## src/rtl/qos_class_tracker_pkg.sv

```systemverilog
// Shared QoS definitions for the retry-path blocks.
// Class count default, index width helper and class index type.
package qos_pkg;

  localparam int QOS_CLASS_TYPE_DFLT = 4;

  function automatic int clog2_min1(input int n);
    return (n <= 2) ? 1 : $clog2(n);
  endfunction

  typedef logic [clog2_min1(QOS_CLASS_TYPE_DFLT)-1:0] qos_class_t;

endpackage

```

## src/rtl/qos_class_tracker_if.sv

```systemverilog
// Push/pop handshake and status bundle of the QoS class tracker.
// The tracker sits on the slave side; the retry logic is the master.
interface qos_class_tracker_if
  import qos_pkg::*;
#(
  parameter int QOS_CLASS_TYPE = QOS_CLASS_TYPE_DFLT,
  parameter int CNT_W          = 4
);
  localparam int CW = clog2_min1(QOS_CLASS_TYPE);

  logic                            clean;
  logic                            push_vld;
  logic [CW-1:0]                   push_class;
  logic                            pop_vld;
  logic [QOS_CLASS_TYPE-1:0]       type_flag;
  logic [QOS_CLASS_TYPE-1:0]       full;
  logic [QOS_CLASS_TYPE*CNT_W-1:0] pend_cnt;
  logic                            sel_vld;
  logic [CW-1:0]                   sel_class;
  logic                            sel_starved;
  logic                            push_drop;
  logic                            pop_err;

  modport master (
    output clean, push_vld, push_class, pop_vld,
    input  type_flag, full, pend_cnt,
    input  sel_vld, sel_class, sel_starved,
    input  push_drop, pop_err
  );

  modport slave (
    input  clean, push_vld, push_class, pop_vld,
    output type_flag, full, pend_cnt,
    output sel_vld, sel_class, sel_starved,
    output push_drop, pop_err
  );

endinterface

```

## src/rtl/qos_class_tracker_cnt.sv

```systemverilog
// Per-class saturating pending counter with age tracking.
// Same-cycle inc and dec cancel, so a full class accepts push+pop.
module qos_class_cnt #(
  parameter int CNT_W     = 4,
  parameter int AGE_W     = 4,
  parameter int AGE_LIMIT = 12
) (
  input  logic             clk,
  input  logic             rst_n,
  input  logic             clean,
  input  logic             inc,
  input  logic             dec,
  output logic [CNT_W-1:0] count,
  output logic             full,
  output logic             starved
);
  localparam logic [CNT_W-1:0] CNT_MAX = '1;
  localparam logic [AGE_W-1:0] AGE_MAX = '1;
  localparam logic [AGE_W-1:0] AGE_LIM = AGE_W'(AGE_LIMIT);

  logic [CNT_W-1:0] count_d, count_q;
  logic [AGE_W-1:0] age_d, age_q;

  always_comb begin
    count_d = count_q;
    age_d   = age_q;
    if (clean) begin
      count_d = '0;
      age_d   = '0;
    end else begin
      if (inc && !dec && count_q != CNT_MAX)
        count_d = count_q + CNT_W'(1);
      else if (dec && !inc)
        count_d = count_q - CNT_W'(1);
      // a pop restarts the wait even if entries remain
      if (count_d == '0 || dec)
        age_d = '0;
      else if (age_q != AGE_MAX)
        age_d = age_q + AGE_W'(1);
    end
  end

  always_ff @(posedge clk or negedge rst_n) begin
    if (!rst_n) begin
      count_q <= '0;
      age_q   <= '0;
    end else begin
      count_q <= count_d;
      age_q   <= age_d;
    end
  end

  assign count   = count_q;
  assign full    = (count_q == CNT_MAX);
  assign starved = (count_q != '0) && (age_q >= AGE_LIM);

endmodule

```

## src/rtl/qos_class_tracker.sv

```systemverilog
// Retry-path QoS tracker: per-class pending counts and ages,
// highest-class selection with lowest-index starvation escape.
module qos_class_tracker
  import qos_pkg::*;
#(
  parameter int QOS_CLASS_TYPE = QOS_CLASS_TYPE_DFLT,
  parameter int CNT_W          = 4,
  parameter int AGE_W          = 4,
  parameter int AGE_LIMIT      = 12
) (
  input logic                clk,
  input logic                rst_n,
  qos_class_tracker_if.slave bus
);
  localparam int N  = QOS_CLASS_TYPE;
  localparam int CW = clog2_min1(N);

  logic [N-1:0]     inc, dec, full, starved, pend;
  logic [CNT_W-1:0] cnt [N];
  logic [CW-1:0]    sel_class, hi_class, lo_class;
  logic             sel_vld, sel_starved;
  logic             push_drop_d, push_drop_q;
  logic             pop_err_d, pop_err_q;

  for (genvar gi = 0; gi < N; gi++) begin : g_cls
    qos_class_cnt #(
      .CNT_W     (CNT_W),
      .AGE_W     (AGE_W),
      .AGE_LIMIT (AGE_LIMIT)
    ) u_cnt (
      .clk     (clk),
      .rst_n   (rst_n),
      .clean   (bus.clean),
      .inc     (inc[gi]),
      .dec     (dec[gi]),
      .count   (cnt[gi]),
      .full    (full[gi]),
      .starved (starved[gi])
    );
  end

  always_comb begin
    pend     = '0;
    hi_class = '0;
    lo_class = '0;
    for (int i = 0; i < N; i++) begin
      pend[i] = (cnt[i] != '0);
      if (pend[i]) hi_class = CW'(i);
    end
    for (int i = N - 1; i >= 0; i--)
      if (starved[i]) lo_class = CW'(i);
    sel_vld     = |pend;
    sel_starved = |starved;
    sel_class   = sel_starved ? lo_class : hi_class;
  end

  // out-of-range classes match no decoder bit and fall into the drop
  always_comb begin
    inc = '0;
    dec = '0;
    for (int i = 0; i < N; i++) begin
      inc[i] = bus.push_vld && (bus.push_class == CW'(i));
      dec[i] = bus.pop_vld && sel_vld && (sel_class == CW'(i));
    end
    push_drop_d = !bus.clean && bus.push_vld &&
                  !(|(inc & (~full | dec)));
    pop_err_d   = !bus.clean && bus.pop_vld && !sel_vld;
  end

  always_ff @(posedge clk or negedge rst_n) begin
    if (!rst_n) begin
      push_drop_q <= 1'b0;
      pop_err_q   <= 1'b0;
    end else begin
      push_drop_q <= push_drop_d;
      pop_err_q   <= pop_err_d;
    end
  end

  always_comb begin
    bus.pend_cnt = '0;
    for (int i = 0; i < N; i++)
      bus.pend_cnt[i*CNT_W +: CNT_W] = cnt[i];
  end

  assign bus.type_flag   = pend;
  assign bus.full        = full;
  assign bus.sel_vld     = sel_vld;
  assign bus.sel_class   = sel_class;
  assign bus.sel_starved = sel_starved;
  assign bus.push_drop   = push_drop_q;
  assign bus.pop_err     = pop_err_q;

endmodule

```

## src/flat_wrapper.sv

```systemverilog
// flat-port wrapper written by rule: the top's interface ports become plain ports
module qos_class_tracker_flat import qos_pkg::*;
#(
  parameter int QOS_CLASS_TYPE = QOS_CLASS_TYPE_DFLT,
  parameter int CNT_W          = 4,
  parameter int AGE_W          = 4,
  parameter int AGE_LIMIT      = 12
)
  (clk, rst_n, bus_clean, bus_push_vld, bus_push_class, bus_pop_vld, bus_type_flag, bus_full, bus_pend_cnt, bus_sel_vld, bus_sel_class, bus_sel_starved, bus_push_drop, bus_pop_err);
  qos_class_tracker_if #(.QOS_CLASS_TYPE(QOS_CLASS_TYPE), .CNT_W(CNT_W)) bus_i ();
  input logic clk;
  input logic rst_n;
  input wire logic [$bits(bus_i.clean)-1:0] bus_clean;
  input wire logic [$bits(bus_i.push_vld)-1:0] bus_push_vld;
  input wire logic [$bits(bus_i.push_class)-1:0] bus_push_class;
  input wire logic [$bits(bus_i.pop_vld)-1:0] bus_pop_vld;
  output wire logic [$bits(bus_i.type_flag)-1:0] bus_type_flag;
  output wire logic [$bits(bus_i.full)-1:0] bus_full;
  output wire logic [$bits(bus_i.pend_cnt)-1:0] bus_pend_cnt;
  output wire logic [$bits(bus_i.sel_vld)-1:0] bus_sel_vld;
  output wire logic [$bits(bus_i.sel_class)-1:0] bus_sel_class;
  output wire logic [$bits(bus_i.sel_starved)-1:0] bus_sel_starved;
  output wire logic [$bits(bus_i.push_drop)-1:0] bus_push_drop;
  output wire logic [$bits(bus_i.pop_err)-1:0] bus_pop_err;
  assign bus_i.clean = bus_clean;
  assign bus_i.push_vld = bus_push_vld;
  assign bus_i.push_class = bus_push_class;
  assign bus_i.pop_vld = bus_pop_vld;
  assign bus_type_flag = bus_i.type_flag;
  assign bus_full = bus_i.full;
  assign bus_pend_cnt = bus_i.pend_cnt;
  assign bus_sel_vld = bus_i.sel_vld;
  assign bus_sel_class = bus_i.sel_class;
  assign bus_sel_starved = bus_i.sel_starved;
  assign bus_push_drop = bus_i.push_drop;
  assign bus_pop_err = bus_i.pop_err;
  qos_class_tracker #(.QOS_CLASS_TYPE(QOS_CLASS_TYPE), .CNT_W(CNT_W), .AGE_W(AGE_W), .AGE_LIMIT(AGE_LIMIT)) u_core (.clk(clk), .rst_n(rst_n), .bus(bus_i));
endmodule
```

## config.mk

```make
export PLATFORM = asap7
export DESIGN_NAME = qos_class_tracker_flat
export DESIGN_NICKNAME = d
export VERILOG_FILES = /design/src/rtl/qos_class_tracker_pkg.sv /design/src/rtl/qos_class_tracker_if.sv /design/src/rtl/qos_class_tracker_cnt.sv /design/src/rtl/qos_class_tracker.sv /design/src/flat_wrapper.sv
export SDC_FILE = /design/constraint.sdc
export NUM_CORES = 1
export LEC_CHECK = 0
export BUFFER_PORTS_ARGS = -buffer_cell BUFx3_ASAP7_75t_R
export CAP_MARGIN = 20
export CORE_ASPECT_RATIO = 1.75
export CORE_MARGIN = 1
export CORE_UTILIZATION = 50
export CORNER = TC
export DETAILED_ROUTE_END_ITERATION = 12
export PLACE_DENSITY_LB_ADDON = 0.3
export RECOVER_POWER = 50
export SLEW_MARGIN = 20
export SYNTH_ARGS = -nofsm -noshare
export SYNTH_HDL_FRONTEND = slang
export SYNTH_HIERARCHICAL = 1
export SYNTH_MINIMUM_KEEP_SIZE = 0
export SYNTH_SLANG_ARGS = --single-unit
export TNS_END_PERCENT = 5
```

## constraint.sdc

```tcl
# times in ps, capacitances in fF
create_clock -name clk -period 1201 [get_ports clk]
set_input_delay 180.15 -clock clk [delete_from_list [all_inputs] [get_ports clk]]
set_output_delay 180.15 -clock clk [all_outputs]
set_load 2 [all_outputs]
```

# After elaboration in Yosys (flattened, before gate mapping)
# Cells that the tools add are included.
word_totals:
  wordCells: 144
  input_bits: 7
  out_inout_bits: 30
  regBits: 34
classes:
  order_cmp: 4
  muxes: 36
  n_bitwise: 3
  addsub: 12
  n_eq_ne: 18
  n_reduce_logical: 61
ops:
  columns: ["op", "n"]
  rows:
  - ["$mux W4", 28]
  - ["$add A4 B1 Y4 const B", 8]
  - ["$ne A4 B4 Y1 const B", 8]
  - ["$logic_and A1 B1 Y1", 29]
  - ["$eq A4 B4 Y1 const B", 4]
  - ["$ge A4 B4 Y1 const B", 4]
  - ["$logic_not A4 Y1", 4]
  - ["$reduce_bool A4 Y1", 4]
  - ["$sub A4 B1 Y4 const B", 4]
  - ["$mux W2", 7]
  - ["$reduce_bool A3 Y1", 4]
  - ["$reduce_or A4 Y1", 3]
  - ["$logic_not A1 Y1", 11]
  - ["$eq A2 B2 Y1 const B", 4]
  - ["$and A4 B4 Y4", 1]
  - ["$eq A2 B1 Y1 const B", 2]
  - ["$logic_not A2 Y1", 2]
  - ["$logic_or A1 B1 Y1", 4]
  - ["$not A4 Y4", 1]
  - ["$or A4 B4 Y4", 1]
  - ["$mux W1", 1]

# Depth between registers and ports, before layout
# Gate-level depths: netlist of run 1.
depth:
  depth_word: 18
  ltp_mapped: 15
  mapped_depth_nobuf: 12

# Modules after synthesis
# Netlist of run 1, hierarchy kept.
by_module_without_submodules:
  columns: ["module", "instances", "cells_each", "seq_area_each_um2", "area_per_inst_um2"]
  rows:
  - ["qos_class_cnt (u_core.g_cls[1].u_cnt ...)", 3, 62, 3.033, 7.975]
  - ["qos_class_cnt (u_core.g_cls[0].u_cnt)", 1, 64, 3.033, 8.121]
  - ["qos_class_tracker", 1, 58, 0.758, 6.022]

# Least setup slack after synthesis of run 1
# Ideal clock, no wire load.
synth_path:
  path_kind: "reg2out"
  startpoint: "register u_core.g_cls[2].u_cnt.count_q[1]"
  endpoint: "output bus_sel_class[0]"
  required_ps: 1020.8
  t_arrival_ps: 249.5
  path_buffers: 0
  path_stages_with_launch: 8
  slack_ps: 771.3
  path_cell_list: "DFFASRHQNx1 AND4x2 OR3x1 INVx1 OR4x2 INVx2 AOI22x1 INVx4"
synth_via:
  elab_cells_between_ends: 9
  classes_between: "mux: 6; reduce/logical: 3"
synth_rtl:
  columns: ["item", "line", "text"]
  rows:
  - ["start, declared", "qos_class_tracker_cnt.sv:21", "logic [CNT_W-1:0] count_d, count_q;"]
  - ["start signal, assigned", "qos_class_tracker_cnt.sv:48", "count_q <= count_d;"]
  - ["$reduce_bool A4 Y1", "qos_class_tracker_cnt.sv:55", "assign starved = (count_q != '0) && (age_q >= AGE_LIM);"]
  - ["$logic_and A1 B1 Y1", "qos_class_tracker_cnt.sv:55", null]
  - ["named net u_core.starved[2]", "qos_class_tracker.sv:18", "logic [N-1:0] inc, dec, full, starved, pend;"]
  - ["$reduce_or A4 Y1", "qos_class_tracker.sv:53", "sel_starved = |starved;"]
  - ["named net bus_sel_starved", "flat_wrapper.sv:22", "output wire logic [$bits(bus_i.sel_starved)-1:0] bus_sel_starved;"]
  - ["$mux W2", "qos_class_tracker.sv:54", "sel_class = sel_starved ? lo_class : hi_class;"]
  - ["end, declared", "flat_wrapper.sv:21", "output wire logic [$bits(bus_i.sel_class)-1:0] bus_sel_class;"]
# The timed path passes the listed nets, and every way through them passes these cells.

# Final worst setup path of run 1
layout_path:
  startpoint: "register u_core.g_cls[1].u_cnt.count_q[0]"
  endpoint: "output bus_sel_class[0]"
layout_via:
  elab_chain_cells: 5
  elab_cells_between_ends: 9
  classes_between: "mux: 6; reduce/logical: 3"
layout_rtl:
  columns: ["item", "line", "text"]
  rows:
  - ["start, declared", "qos_class_tracker_cnt.sv:21", null]
  - ["start signal, assigned", "qos_class_tracker_cnt.sv:48", null]
  - ["$reduce_bool A4 Y1 (*)", "qos_class_tracker_cnt.sv:55", null]
  - ["$logic_and A1 B1 Y1 (*)", "qos_class_tracker_cnt.sv:55", null]
  - ["named net u_core.starved[1]", "qos_class_tracker.sv:18", null]
  - ["$mux W2 (2 in series)", "qos_class_tracker.sv:51", "if (starved[i]) lo_class = CW'(i);"]
  - ["$mux W2 (*)", "qos_class_tracker.sv:54", null]
# The timed path passes the listed nets; every way through them passes the cells marked *.

==> results of run 1 <==
[state kept, by name, indices dropped and copies added, names as in the netlist]
| register | count |
|---|---|
| u_core/g_cls.u_cnt/count | 16 |
| u_core/g_cls.u_cnt/age_q | 16 |
| u_core/bus.push_drop | 1 |
| u_core/bus.pop_err | 1 |
[power by group]
group,internal (uW),switching (uW)
logic,77.9,88.4
registers,37.0,17.9
clock network,9.16,10.4
[final timing paths]
kind                            slack [ps]                        endpoint  depth (start not counted)                           start
worst min-delay path                    80  u_core/g_cls[3].u_cnt/age_q[3]                          2  u_core/g_cls[3].u_cnt/age_q[3]
worst min register to register          80  u_core/g_cls[3].u_cnt/age_q[3]                          2  u_core/g_cls[3].u_cnt/age_q[3]
worst max-delay path                   666                bus_sel_class[0]                          8  u_core/g_cls[1].u_cnt/count[0]
max in group asynchronous             1019  u_core/g_cls[0].u_cnt/age_q[0]                          1                           rst_n
min in group asynchronous              150  u_core/g_cls[3].u_cnt/count[3]                          1                           rst_n
worst max register to register         759  u_core/g_cls[3].u_cnt/count[2]                         12  u_core/g_cls[1].u_cnt/count[0]
[per-layer routing]
| metal | track usage, % | routed length [um] | up-vias |
|---|---|---|---|
| M2 | 13.6 | 235 | 1567 |
| M1 | - | - | 1134 |
| M5 | 3.79 | 35 | 0 |
| M4 | 2.47 | 43 | 34 |
| M7 | 0 | 0 | - |
| M3 | 20.0 | 428 | 137 |
| M6 | 0 | 0 | 0 |
[synth_stat cells (all sizes together)]
master / number
INV: 56
DFFASRHQN: 34
AND3: 29
OR3: 21
OR4: 20
AND4: 16
OAI21: 16
BUF: 15
AND2: 13
NOR2: 13
NAND2: 12
AOI21: 11
OA21: 11
AO21: 10
OA211: 6
TIEHI: 5
AO32: 4
XNOR2: 4
NAND3: 3
OR2: 2
OR5: 2
AO31: 1
AOI211: 1
AOI221: 1
AOI22: 1
XOR2: 1
[area by class of cell]
type	count	area share, %
Multi-Input combinational cell	198	46.9
Sequential cell	34	29.6
Timing Repair Buffer	36	6.93
Inverter	56	6.06
Tap cell	84	5.62
Tie cell	34	3.41
Clock buffer	7	1.51
[worst max-delay path: stages (launching register included)]
cell,delay [ps]
DFFASRHQNx1_ASAP7_75t_R,92
AND4x2_ASAP7_75t_R,50
OR3x1_ASAP7_75t_R,19
INVx1_ASAP7_75t_R,15
OR4x2_ASAP7_75t_R,44
INVx1_ASAP7_75t_R,13
AOI22x1_ASAP7_75t_R,27
INVx4_ASAP7_75t_R,15
BUFx3_ASAP7_75t_R,21
[metrics by stage]
| stage | utilization [%] | area, um2 | cells | setup WS, ps | hold WS [ps] |
|---|---|---|---|---|---|
| floorplan | - | 39.3 | 337 | 771 | 75.5 |
| global placement | 58.2 | 43.2 | 442 | 735 | 79.8 |
| detailed placement | 58.2 | 43.2 | 442 | 730 | 80.3 |
| CTS | 59.1 | 43.8 | 449 | 667 | 80.5 |
| global route | 58.8 | 43.6 | 449 | 650 | 82.5 |
| finish | 58.8 | 43.6 | 449 | 666 | 80.1 |
[logic make-up after synthesis]
| logic type | after synthesis |
|---|---|
| other cells | 5 |
| simple gates | 131 |
| xor+xnor | 5 |
| buf+inv | 71 |
| flops | 34 |
| compound gates | 62 |
==> flow_summary.yaml, run 1 <==
outcome:
  result_of_the_run: "finished clean"
synthesis:
  yosys.cell_types.count: 33
  synthCells: 308
  post-synth-top-area-fraction_pct: 33.9
  synth.avg_cell_area_um2: 0.124
  synth-simple-area-share_pct: 32.8
  synth_compound_gate_area_share_pct: 18.6
  combinational_family_with_the_most_area_after_synthesis: "simple AND/OR/NAND/NOR gates"
  ys_seq_elements: 34
  fraction_of_the_yosys_area_taken_by_sequential_cells_pct: 33.9
  synth.yosys.warnings: 37
  syn-cell-area_um2: 38.1
  synth_fa_ha_area_share_pct: 0
  parity_gate_share_of_the_synthesized_area_counting_xor_and_xnor_cells_pct: 2.26
  synth_largest_area_cell: "DFFASRHQNx1_ASAP7_75t_R"
  leading_post_synthesis_cells_by_cell_area: "DFFASRHQNx1_ASAP7_75t_R, AND3x1_ASAP7_75t_R, INVx1_ASAP7_75t_R, OAI21x1_ASAP7_75t_R, OR3x1_ASAP7_75t_R"
cells_and_area:
  number_of_nets_in_the_final_layout: 372
  area.growth.synth_to_final_pct: 14.4
  seq_area_um2: 12.9
  final_cell_mix: "INVx1_ASAP7_75t_R, DFFASRHQNx1_ASAP7_75t_R, TIEHIx1_ASAP7_75t_R"
  mostFrequentLayoutCell: "INVx1_ASAP7_75t_R"
  multiInputGateArea_um2: 20.4
  fillers: 439
  drive_above_1_share_pct: 26.6
  diodes_inserted: 0
worst_setup_path:
  worstSetupStartpointType: "flop"
  critical_path_class: "reg2out"
  critical_path_arrival_ps: 355
  timing.critical_path.required_ps: 1021
  critPathMaxFanout: 8
  worstSetupEndpointType: "output port"
timing:
  worst_skew_ps: 3.85
  drv_slew: 0
  setup-violations-final: 0
  grt_setup_unrepaired: "no"
  final.setup.tns_ps: 0
  worst_slew_pin_slew_ps: 151
  layout_min_cycle_time_ps: 535
  slew_headroom_pct: 52.7
  hold_violations: 0
  highest_clock_rate_ghz: 1.87
  post-route-period-util_pct: 44.5
detailed_routing:
  detail-route-antenna-nets: 0
  detailedRoute.firstPassIterationCount: 4
  dr.first_iter.drc_count: 38
  wl_per_cell_um: 1.65
  routed-via-count: 2872
  finalWirelength_um: 742
  vias_per_cell: 6.40
  post-route-drc-count: 0
power:
  irDropWorstVdd_uv: 1210
  finalPower_uw: 241
  power_density_nw_per_um2: 5530
  total_leakage_power_uw: 0.0332
clock_network:
  cts.clk_slew.worst_paths_ps: 21
  cts_hold_repair.buffers: 0
  cts.sinks: 34
  clock_path_buffers: 2
  cts_buffers: 5
  htreeDepth: 2
  cts.repair.resized: 0
  tritoncts: "built"
  clkLatencyLatePin_ps: 55
  root_buffer: "BUFx4_ASAP7_75t_R"
  postCtsSetupBuffers: 0
floorplan:
  design.core.area_um2: 74.1
  die_w_um: 8.60
  boundary_pin_count: 37
  dieArea_um2: 116
  die-height_um: 13.5
  fp-row-count: 42
  effective_utilization_at_floorplan_pct: 51.4
global_routing:
  largest_net_degree_at_the_start_of_global_routing: 35
  grtUsageTotal_pct: 8.25
  grt_pass1_vias: 2813
  gr-total-overflow: 0
  grt_first_pass_wirelength_mm: 1.24
worst_hold_path:
  path_class_of_the_lowest_slack_min_delay_path: "reg2reg"
placed_design:
  numPortBuffers: 36
  hpwlAfterDp_um: 589
  place.gp.congestion: 0.532
flow_run:
  maxcap_viol_count: 0
No activity file was read; power rests on OpenSTA's default activity.
==> run 2, diff against run 1 <==
ABC_AREA = 1   (was default)
clock period = 542 ps   (was 1201 ps; I/O delays follow)
==> flow_summary.yaml, run 2 <==
power:
  internal_power_uw: 315
  irDropWorstVdd_uv: 2780
  switching_share_pct: 52.9
  power.sequential.fraction_pct: 18.4
  total_leakage_power_uw: 0.0356
  power.net_switching_uw: 354
  power_density_nw_per_um2: 13500
  finalPower_uw: 669
  power_frac_clock_pct: 6.8
  combPwrFrac_pct: 74.9
synthesis:
  leading_post_synthesis_cells_by_cell_area: "DFFASRHQNx1_ASAP7_75t_R, NOR2x1_ASAP7_75t_R, OAI21x1_ASAP7_75t_R, INVx1_ASAP7_75t_R, NOR2x2_ASAP7_75t_R"
  syn-cell-area_um2: 43.0
  synthCells: 357
  synth.most_common_cell: "NOR2x1_ASAP7_75t_R"
  yosys.cell_types.count: 26
  postSynth.topFlopCell: "DFFASRHQNx1_ASAP7_75t_R"
  combinational_family_with_the_most_area_after_synthesis: "simple AND/OR/NAND/NOR gates"
  post-synth-top-area-fraction_pct: 30.0
  fraction_of_the_yosys_area_taken_by_sequential_cells_pct: 30.0
  asyncSetResetFlopFracSynth_pct: 100
  synth-simple-area-share_pct: 38.8
  parity_gate_share_of_the_synthesized_area_counting_xor_and_xnor_cells_pct: 3.36
  synth.yosys.warnings: 37
  synth_fa_ha_area_share_pct: 0
  ys_seq_elements: 34
  synth_largest_area_cell: "DFFASRHQNx1_ASAP7_75t_R"
  synth_compound_gate_area_share_pct: 16.8
  synthTopCellsByCount: "NOR2x1_ASAP7_75t_R, INVx1_ASAP7_75t_R, DFFASRHQNx1_ASAP7_75t_R, OAI21x1_ASAP7_75t_R, AND2x2_ASAP7_75t_R"
  synth.avg_cell_area_um2: 0.120
flow_run:
  maxcap_viol_count: 0
timing:
  setup-violations-final: 0
  slew_headroom_pct: 52.3
  post-route-period-util_pct: 87.7
  layout_min_cycle_time_ps: 475
  highest_clock_rate_ghz: 2.10
  grt_setup_unrepaired: "no"
  final.setup.tns_ps: 0
  drv_slew: 0
  worst_skew_ps: 3.24
  worst_slew_pin_slew_ps: 153
  hold_violations: 0
detailed_routing:
  routed-via-count: 2850
  vias_per_cell: 5.58
  dr.first_iter.drc_count: 19
  post-route-drc-count: 0
  finalWirelength_um: 721
  wl_per_cell_um: 1.41
  detail-route-antenna-nets: 0
  detailedRoute.firstPassIterationCount: 3
clock_network:
  tritoncts: "built"
  postCtsSetupBuffers: 0
  cts_hold_repair.buffers: 0
  root_buffer: "BUFx4_ASAP7_75t_R"
  cts.clk_slew.worst_paths_ps: 20
  cts.sinks: 34
  clkLatencyLatePin_ps: 55
  htreeDepth: 2
  cts.repair.resized: 0
  clock_path_buffers: 2
  cts_buffers: 5
worst_setup_path:
  cp_slowest_cell: "DFFASRHQNx1_ASAP7_75t_R"
  timing.critical_path.cells: "INVx1 -> OR3x1 -> AND2x2 -> NOR2x1 -> AND2x2 -> INVx2 -> OAI21x1 -> NOR2x1 -> INVx1 -> NAND2x2 -> AOI21x1 -> NOR2x1 -> XOR2x2 -> NAND2x1 -> OAI21x1 -> NOR2x1"
  critical_path_class: "reg2reg"
  cp.buffers_inverters: 3
  critPathMostFrequentCell: "NOR2x1_ASAP7_75t_R"
  critPathMaxFanout: 7
  critical_path_arrival_ps: 512
  worstSetupStartpointType: "flop"
  critical_path.max_stage_delay_ps: 71
  timing.critical_path.required_ps: 578
  worst_path_dominant_cell_family: "simple AND/OR/NAND/NOR gates"
  worstSetupEndpointType: "flop"
global_routing:
  largest_net_degree_at_the_start_of_global_routing: 35
  gr-total-overflow: 0
  grt_first_pass_wirelength_mm: 1.23
  grtUsageTotal_pct: 7.45
  grt_pass1_vias: 2870
outcome:
  result_of_the_run: "finished clean"
cells_and_area:
  fillers: 542
  finalCoreUtilization_pct: 58.4
  final_cell_mix: "INVx1_ASAP7_75t_R, NOR2x1_ASAP7_75t_R, DFFASRHQNx1_ASAP7_75t_R, TIEHIx1_ASAP7_75t_R, BUFx3_ASAP7_75t_R"
  drive_above_1_share_pct: 26.8
  area.growth.synth_to_final_pct: 15.0
  number_of_nets_in_the_final_layout: 427
  finalInstanceArea_um2: 49.5
  diodes_inserted: 0
  mostFrequentLayoutCell: "INVx1_ASAP7_75t_R"
floorplan:
  die_w_um: 9.01
  effective_utilization_at_floorplan_pct: 50.8
  design.core.area_um2: 84.6
  fp-row-count: 45
  boundary_pin_count: 37
  die-height_um: 14.3
  dieArea_um2: 129
worst_hold_path:
  path_class_of_the_lowest_slack_min_delay_path: "in2reg"
placed_design:
  placedInstanceArea_um2: 48.9
  numPortBuffers: 36
  hpwlAfterDp_um: 613
  place.gp.congestion: 0.569
-- run 2: area by class of cell --
cell class,count,area (um2),share of cell area [%]
Multi-Input combinational cell,235,25.4,51.3
Clock buffer,7,0.656,1.33
Sequential cell,34,12.9,26.1
Timing Repair Buffer,37,3.12,6.31
Inverter,73,3.25,6.57
Tap cell,90,2.62,5.31
Tie cell,34,1.49,3.01
Clock inverter,1,0.0729,0.147
-- run 2: logic make-up after synthesis --
kind of cell | after synthesis
AO/OA/AOI/OAI | 64
XOR/XNOR | 9
buffers and inverters | 83
flip-flops | 34
other | 5
AND/OR/NAND/NOR | 162
-- run 2: per-layer routing --
metal	wire [um]	vias up	GRT usage, %
M1	-	1177	-
M2	228	1540	13.6
M3	425	110	17.2
M4	45	23	2.47
M5	22	0	2.49
M6	0	0	0
M7	0	-	0
-- run 2: power groups by stage --
| stage | Sequential, uW | Combinational [uW] | Clock, uW |
|---|---|---|---|
| finish | 123 | 501 | 45.2 |
| global route | 125 | 527 | 49.0 |
| CTS | 125 | 508 | 46.6 |
| detailed placement | 126 | 506 | 0 |
| global placement | 126 | 503 | 0 |
| floorplan | 114 | 437 | 0 |
-- run 2: final timing paths --
check / endpoint / slack [ps] / startpoint / cells after the start
max: u_core/g_cls[2].u_cnt/age_q[1] / 67 / u_core/g_cls[3].u_cnt/count[2] / 16
min: u_core/bus.pop_err / 42 / bus_pop_vld / 2
max reg2reg: u_core/g_cls[2].u_cnt/age_q[1] / 67 / u_core/g_cls[3].u_cnt/count[2] / 16
min reg2reg: u_core/g_cls[0].u_cnt/age_q[0] / 75 / u_core/g_cls[0].u_cnt/age_q[0] / 2
max in group asynchronous: u_core/g_cls[0].u_cnt/count[1] / 459 / rst_n / 1
min in group asynchronous: u_core/g_cls[2].u_cnt/count[1] / 51 / rst_n / 1
-- run 2: metrics by stage --
| stage | std cells | worst slack, ps | hold slack, ps |
|---|---|---|---|
| 2_1_floorplan | 386 | 92.6 | 60.1 |
| 3_3_place_gp | 503 | 72.3 | 75.6 |
| 3_5_place_dp | 503 | 69.9 | 75.8 |
| 4_1_cts | 511 | 70.3 | 37.0 |
| 5_1_grt | 511 | 41.9 | 38.3 |
| 6_report | 511 | 66.5 | 41.6 |
==> run 3, diff against run 2 <==
CORE_UTILIZATION = 60   (was 50)
==> flow_summary.yaml, run 3 (synthesized netlist as in run 2, its figures left out) <==
detailed_routing:
  vias_per_cell: 5.68
  wl_per_cell_um: 1.44
  detailroute.wirelength.m3_um: 421
  post-route-drc-count: 0
  dr.first_iter.drc_count: 33
  finalWirelength_um: 725
  wl_m2_um: 239
  routed-via-count: 2857
  detailedRoute.firstPassIterationCount: 2
  routed-wl-m4_um: 45
  detail-route-antenna-nets: 0
clock_network:
  htreeDepth: 2
  cts_hold_repair.buffers: 0
  root_buffer: "BUFx4_ASAP7_75t_R"
  tritoncts: "built"
  clkLatencyLatePin_ps: 55
  clock_path_buffers: 2
  cts_buffers: 5
  cts.sinks: 34
  cts.clk_slew.worst_paths_ps: 20
  cts.repair.resized: 0
  postCtsSetupBuffers: 0
global_routing:
  gr-total-overflow: 0
  largest_net_degree_at_the_start_of_global_routing: 35
  grt_first_pass_wirelength_mm: 1.25
  grt_pass1_vias: 2895
  grtUsageTotal_pct: 8.81
worst_setup_path:
  worstSetupEndpointType: "flop"
  cp-endpoint: "u_core/g_cls[0].u_cnt/age_q[3]"
  timing.rr.end: "u_core/g_cls[0].u_cnt/age_q[3]"
  rr_worst_depth: 15
  worstSetupStartpointType: "flop"
  r2r_slack_ps: 74
  timing.critical_path.required_ps: 579
  critPathMaxFanout: 7
  critical_path_class: "reg2reg"
  critical_path_arrival_ps: 505
  rr_startpoint: "u_core/g_cls[2].u_cnt/count[2]"
  worstSetupStartpoint: "u_core/g_cls[2].u_cnt/count[2]"
cells_and_area:
  diodes_inserted: 0
  post_layout_nonfiller_instances: 503
  seq_area_um2: 12.9
  finalCoreUtilization_pct: 69.8
  fillers: 393
  final_cell_mix: "INVx1_ASAP7_75t_R, NOR2x1_ASAP7_75t_R, DFFASRHQNx1_ASAP7_75t_R, TIEHIx1_ASAP7_75t_R, BUFx3_ASAP7_75t_R"
  finalInstanceArea_um2: 49.2
  number_of_nets_in_the_final_layout: 427
  area.growth.synth_to_final_pct: 14.5
  multiInputGateArea_um2: 25.4
  drive_above_1_share_pct: 26.8
  mostFrequentLayoutCell: "INVx1_ASAP7_75t_R"
placed_design:
  placedInstanceArea_um2: 48.7
  place.gp.congestion: 0.576
  dp_cells: 495
  hpwlAfterDp_um: 611
  numPortBuffers: 36
timing:
  slew_headroom_pct: 53.9
  final.setup.tns_ps: 0
  grt_setup_unrepaired: "no"
  post-route-period-util_pct: 86.3
  layout_min_cycle_time_ps: 468
  drv_slew: 0
  worst_slew_pin_slew_ps: 147
  highest_clock_rate_ghz: 2.14
  worst_skew_ps: 3.64
  setup-violations-final: 0
  hold_violations: 0
outcome:
  result_of_the_run: "finished clean"
power:
  irDropWorstVdd_uv: 3730
  finalPower_uw: 672
  power_density_nw_per_um2: 13600
  total_leakage_power_uw: 0.0356
floorplan:
  design.core.area_um2: 70.5
  dieArea_um2: 111
  effective_utilization_at_floorplan_pct: 61.0
  die-height_um: 13.2
  boundary_pin_count: 37
  fp-row-count: 41
  die_w_um: 8.40
flow_run:
  maxcap_viol_count: 0
worst_hold_path:
  path_class_of_the_lowest_slack_min_delay_path: "in2reg"
run 3: cell counts in the layout (fill, tap and decap cells not counted):
Identical to the previous run, type by type.
run 3: layout make-up:
type | count | area share, %
sequential | 34 | 26.2
clock inverter | 1 | 0.148
inverter | 73 | 6.61
multi-input combinational | 235 | 51.5
timing repair buffer | 37 | 6.34
clock buffer | 7 | 1.33
tap | 82 | 4.86
tie | 34 | 3.02
run 3: worst min path at each step:
stage | start | end | slack [ps] | depth (start not counted)
floorplan | rst_n | u_core/bus.pop_err | 60 | 0
global placement | u_core/g_cls[0].u_cnt/age_q[0] | u_core/g_cls[0].u_cnt/age_q[0] | 76 | 2
detailed placement | u_core/g_cls[0].u_cnt/age_q[0] | u_core/g_cls[0].u_cnt/age_q[0] | 76 | 2
CTS | rst_n | u_core/g_cls[3].u_cnt/count[2] | 36 | 1
global route | bus_pop_vld | u_core/bus.pop_err | 37 | 2
finish | bus_pop_vld | u_core/bus.pop_err | 40 | 2
run 3: through the flow:
| stage | worst slack [ps] | hold slack [ps] |
|---|---|---|
| 5_1_grt | 48.7 | 37.1 |
| 2_1_floorplan | 92.6 | 60.1 |
| 3_3_place_gp | 80.3 | 75.5 |
| 3_5_place_dp | 77.3 | 76.3 |
| 6_report | 74.1 | 40.1 |
| 4_1_cts | 77.7 | 36.0 |
run 3: routing by layer:
| layer | share of wire (%) | global-route usage (%) |
|---|---|---|
| M4 | 6.2 | 2.54 |
| M6 | 0 | 0 |
| M2 | 33 | 16.5 |
| M5 | 2.6 | 2.80 |
| M7 | 0 | 0 |
| M3 | 58 | 20.6 |
run 3: worst max-delay path: stages, from the launching register on:
cell and delay [ps]:
DFFASRHQNx1_ASAP7_75t_R 71, INVx1_ASAP7_75t_R 40, OR3x1_ASAP7_75t_R 38, AND2x2_ASAP7_75t_R 22, NOR2x1_ASAP7_75t_R 18, AND2x2_ASAP7_75t_R 28
INVx2_ASAP7_75t_R 10, OAI21x1_ASAP7_75t_R 25, NOR2x1_ASAP7_75t_R 36, NAND2x1_ASAP7_75t_R 36, NOR2x1_ASAP7_75t_R 25, NAND3x1_ASAP7_75t_R 19
OAI21x1_ASAP7_75t_R 22, NAND3x1_ASAP7_75t_R 18, OAI21x1_ASAP7_75t_R 23, NOR2x1_ASAP7_75t_R 15
run 3: report_power, final:
part / switching (uW) / internal (uW)
clock network: 24.1 / 21.0
logic: 299 / 204
registers: 33.5 / 89.9
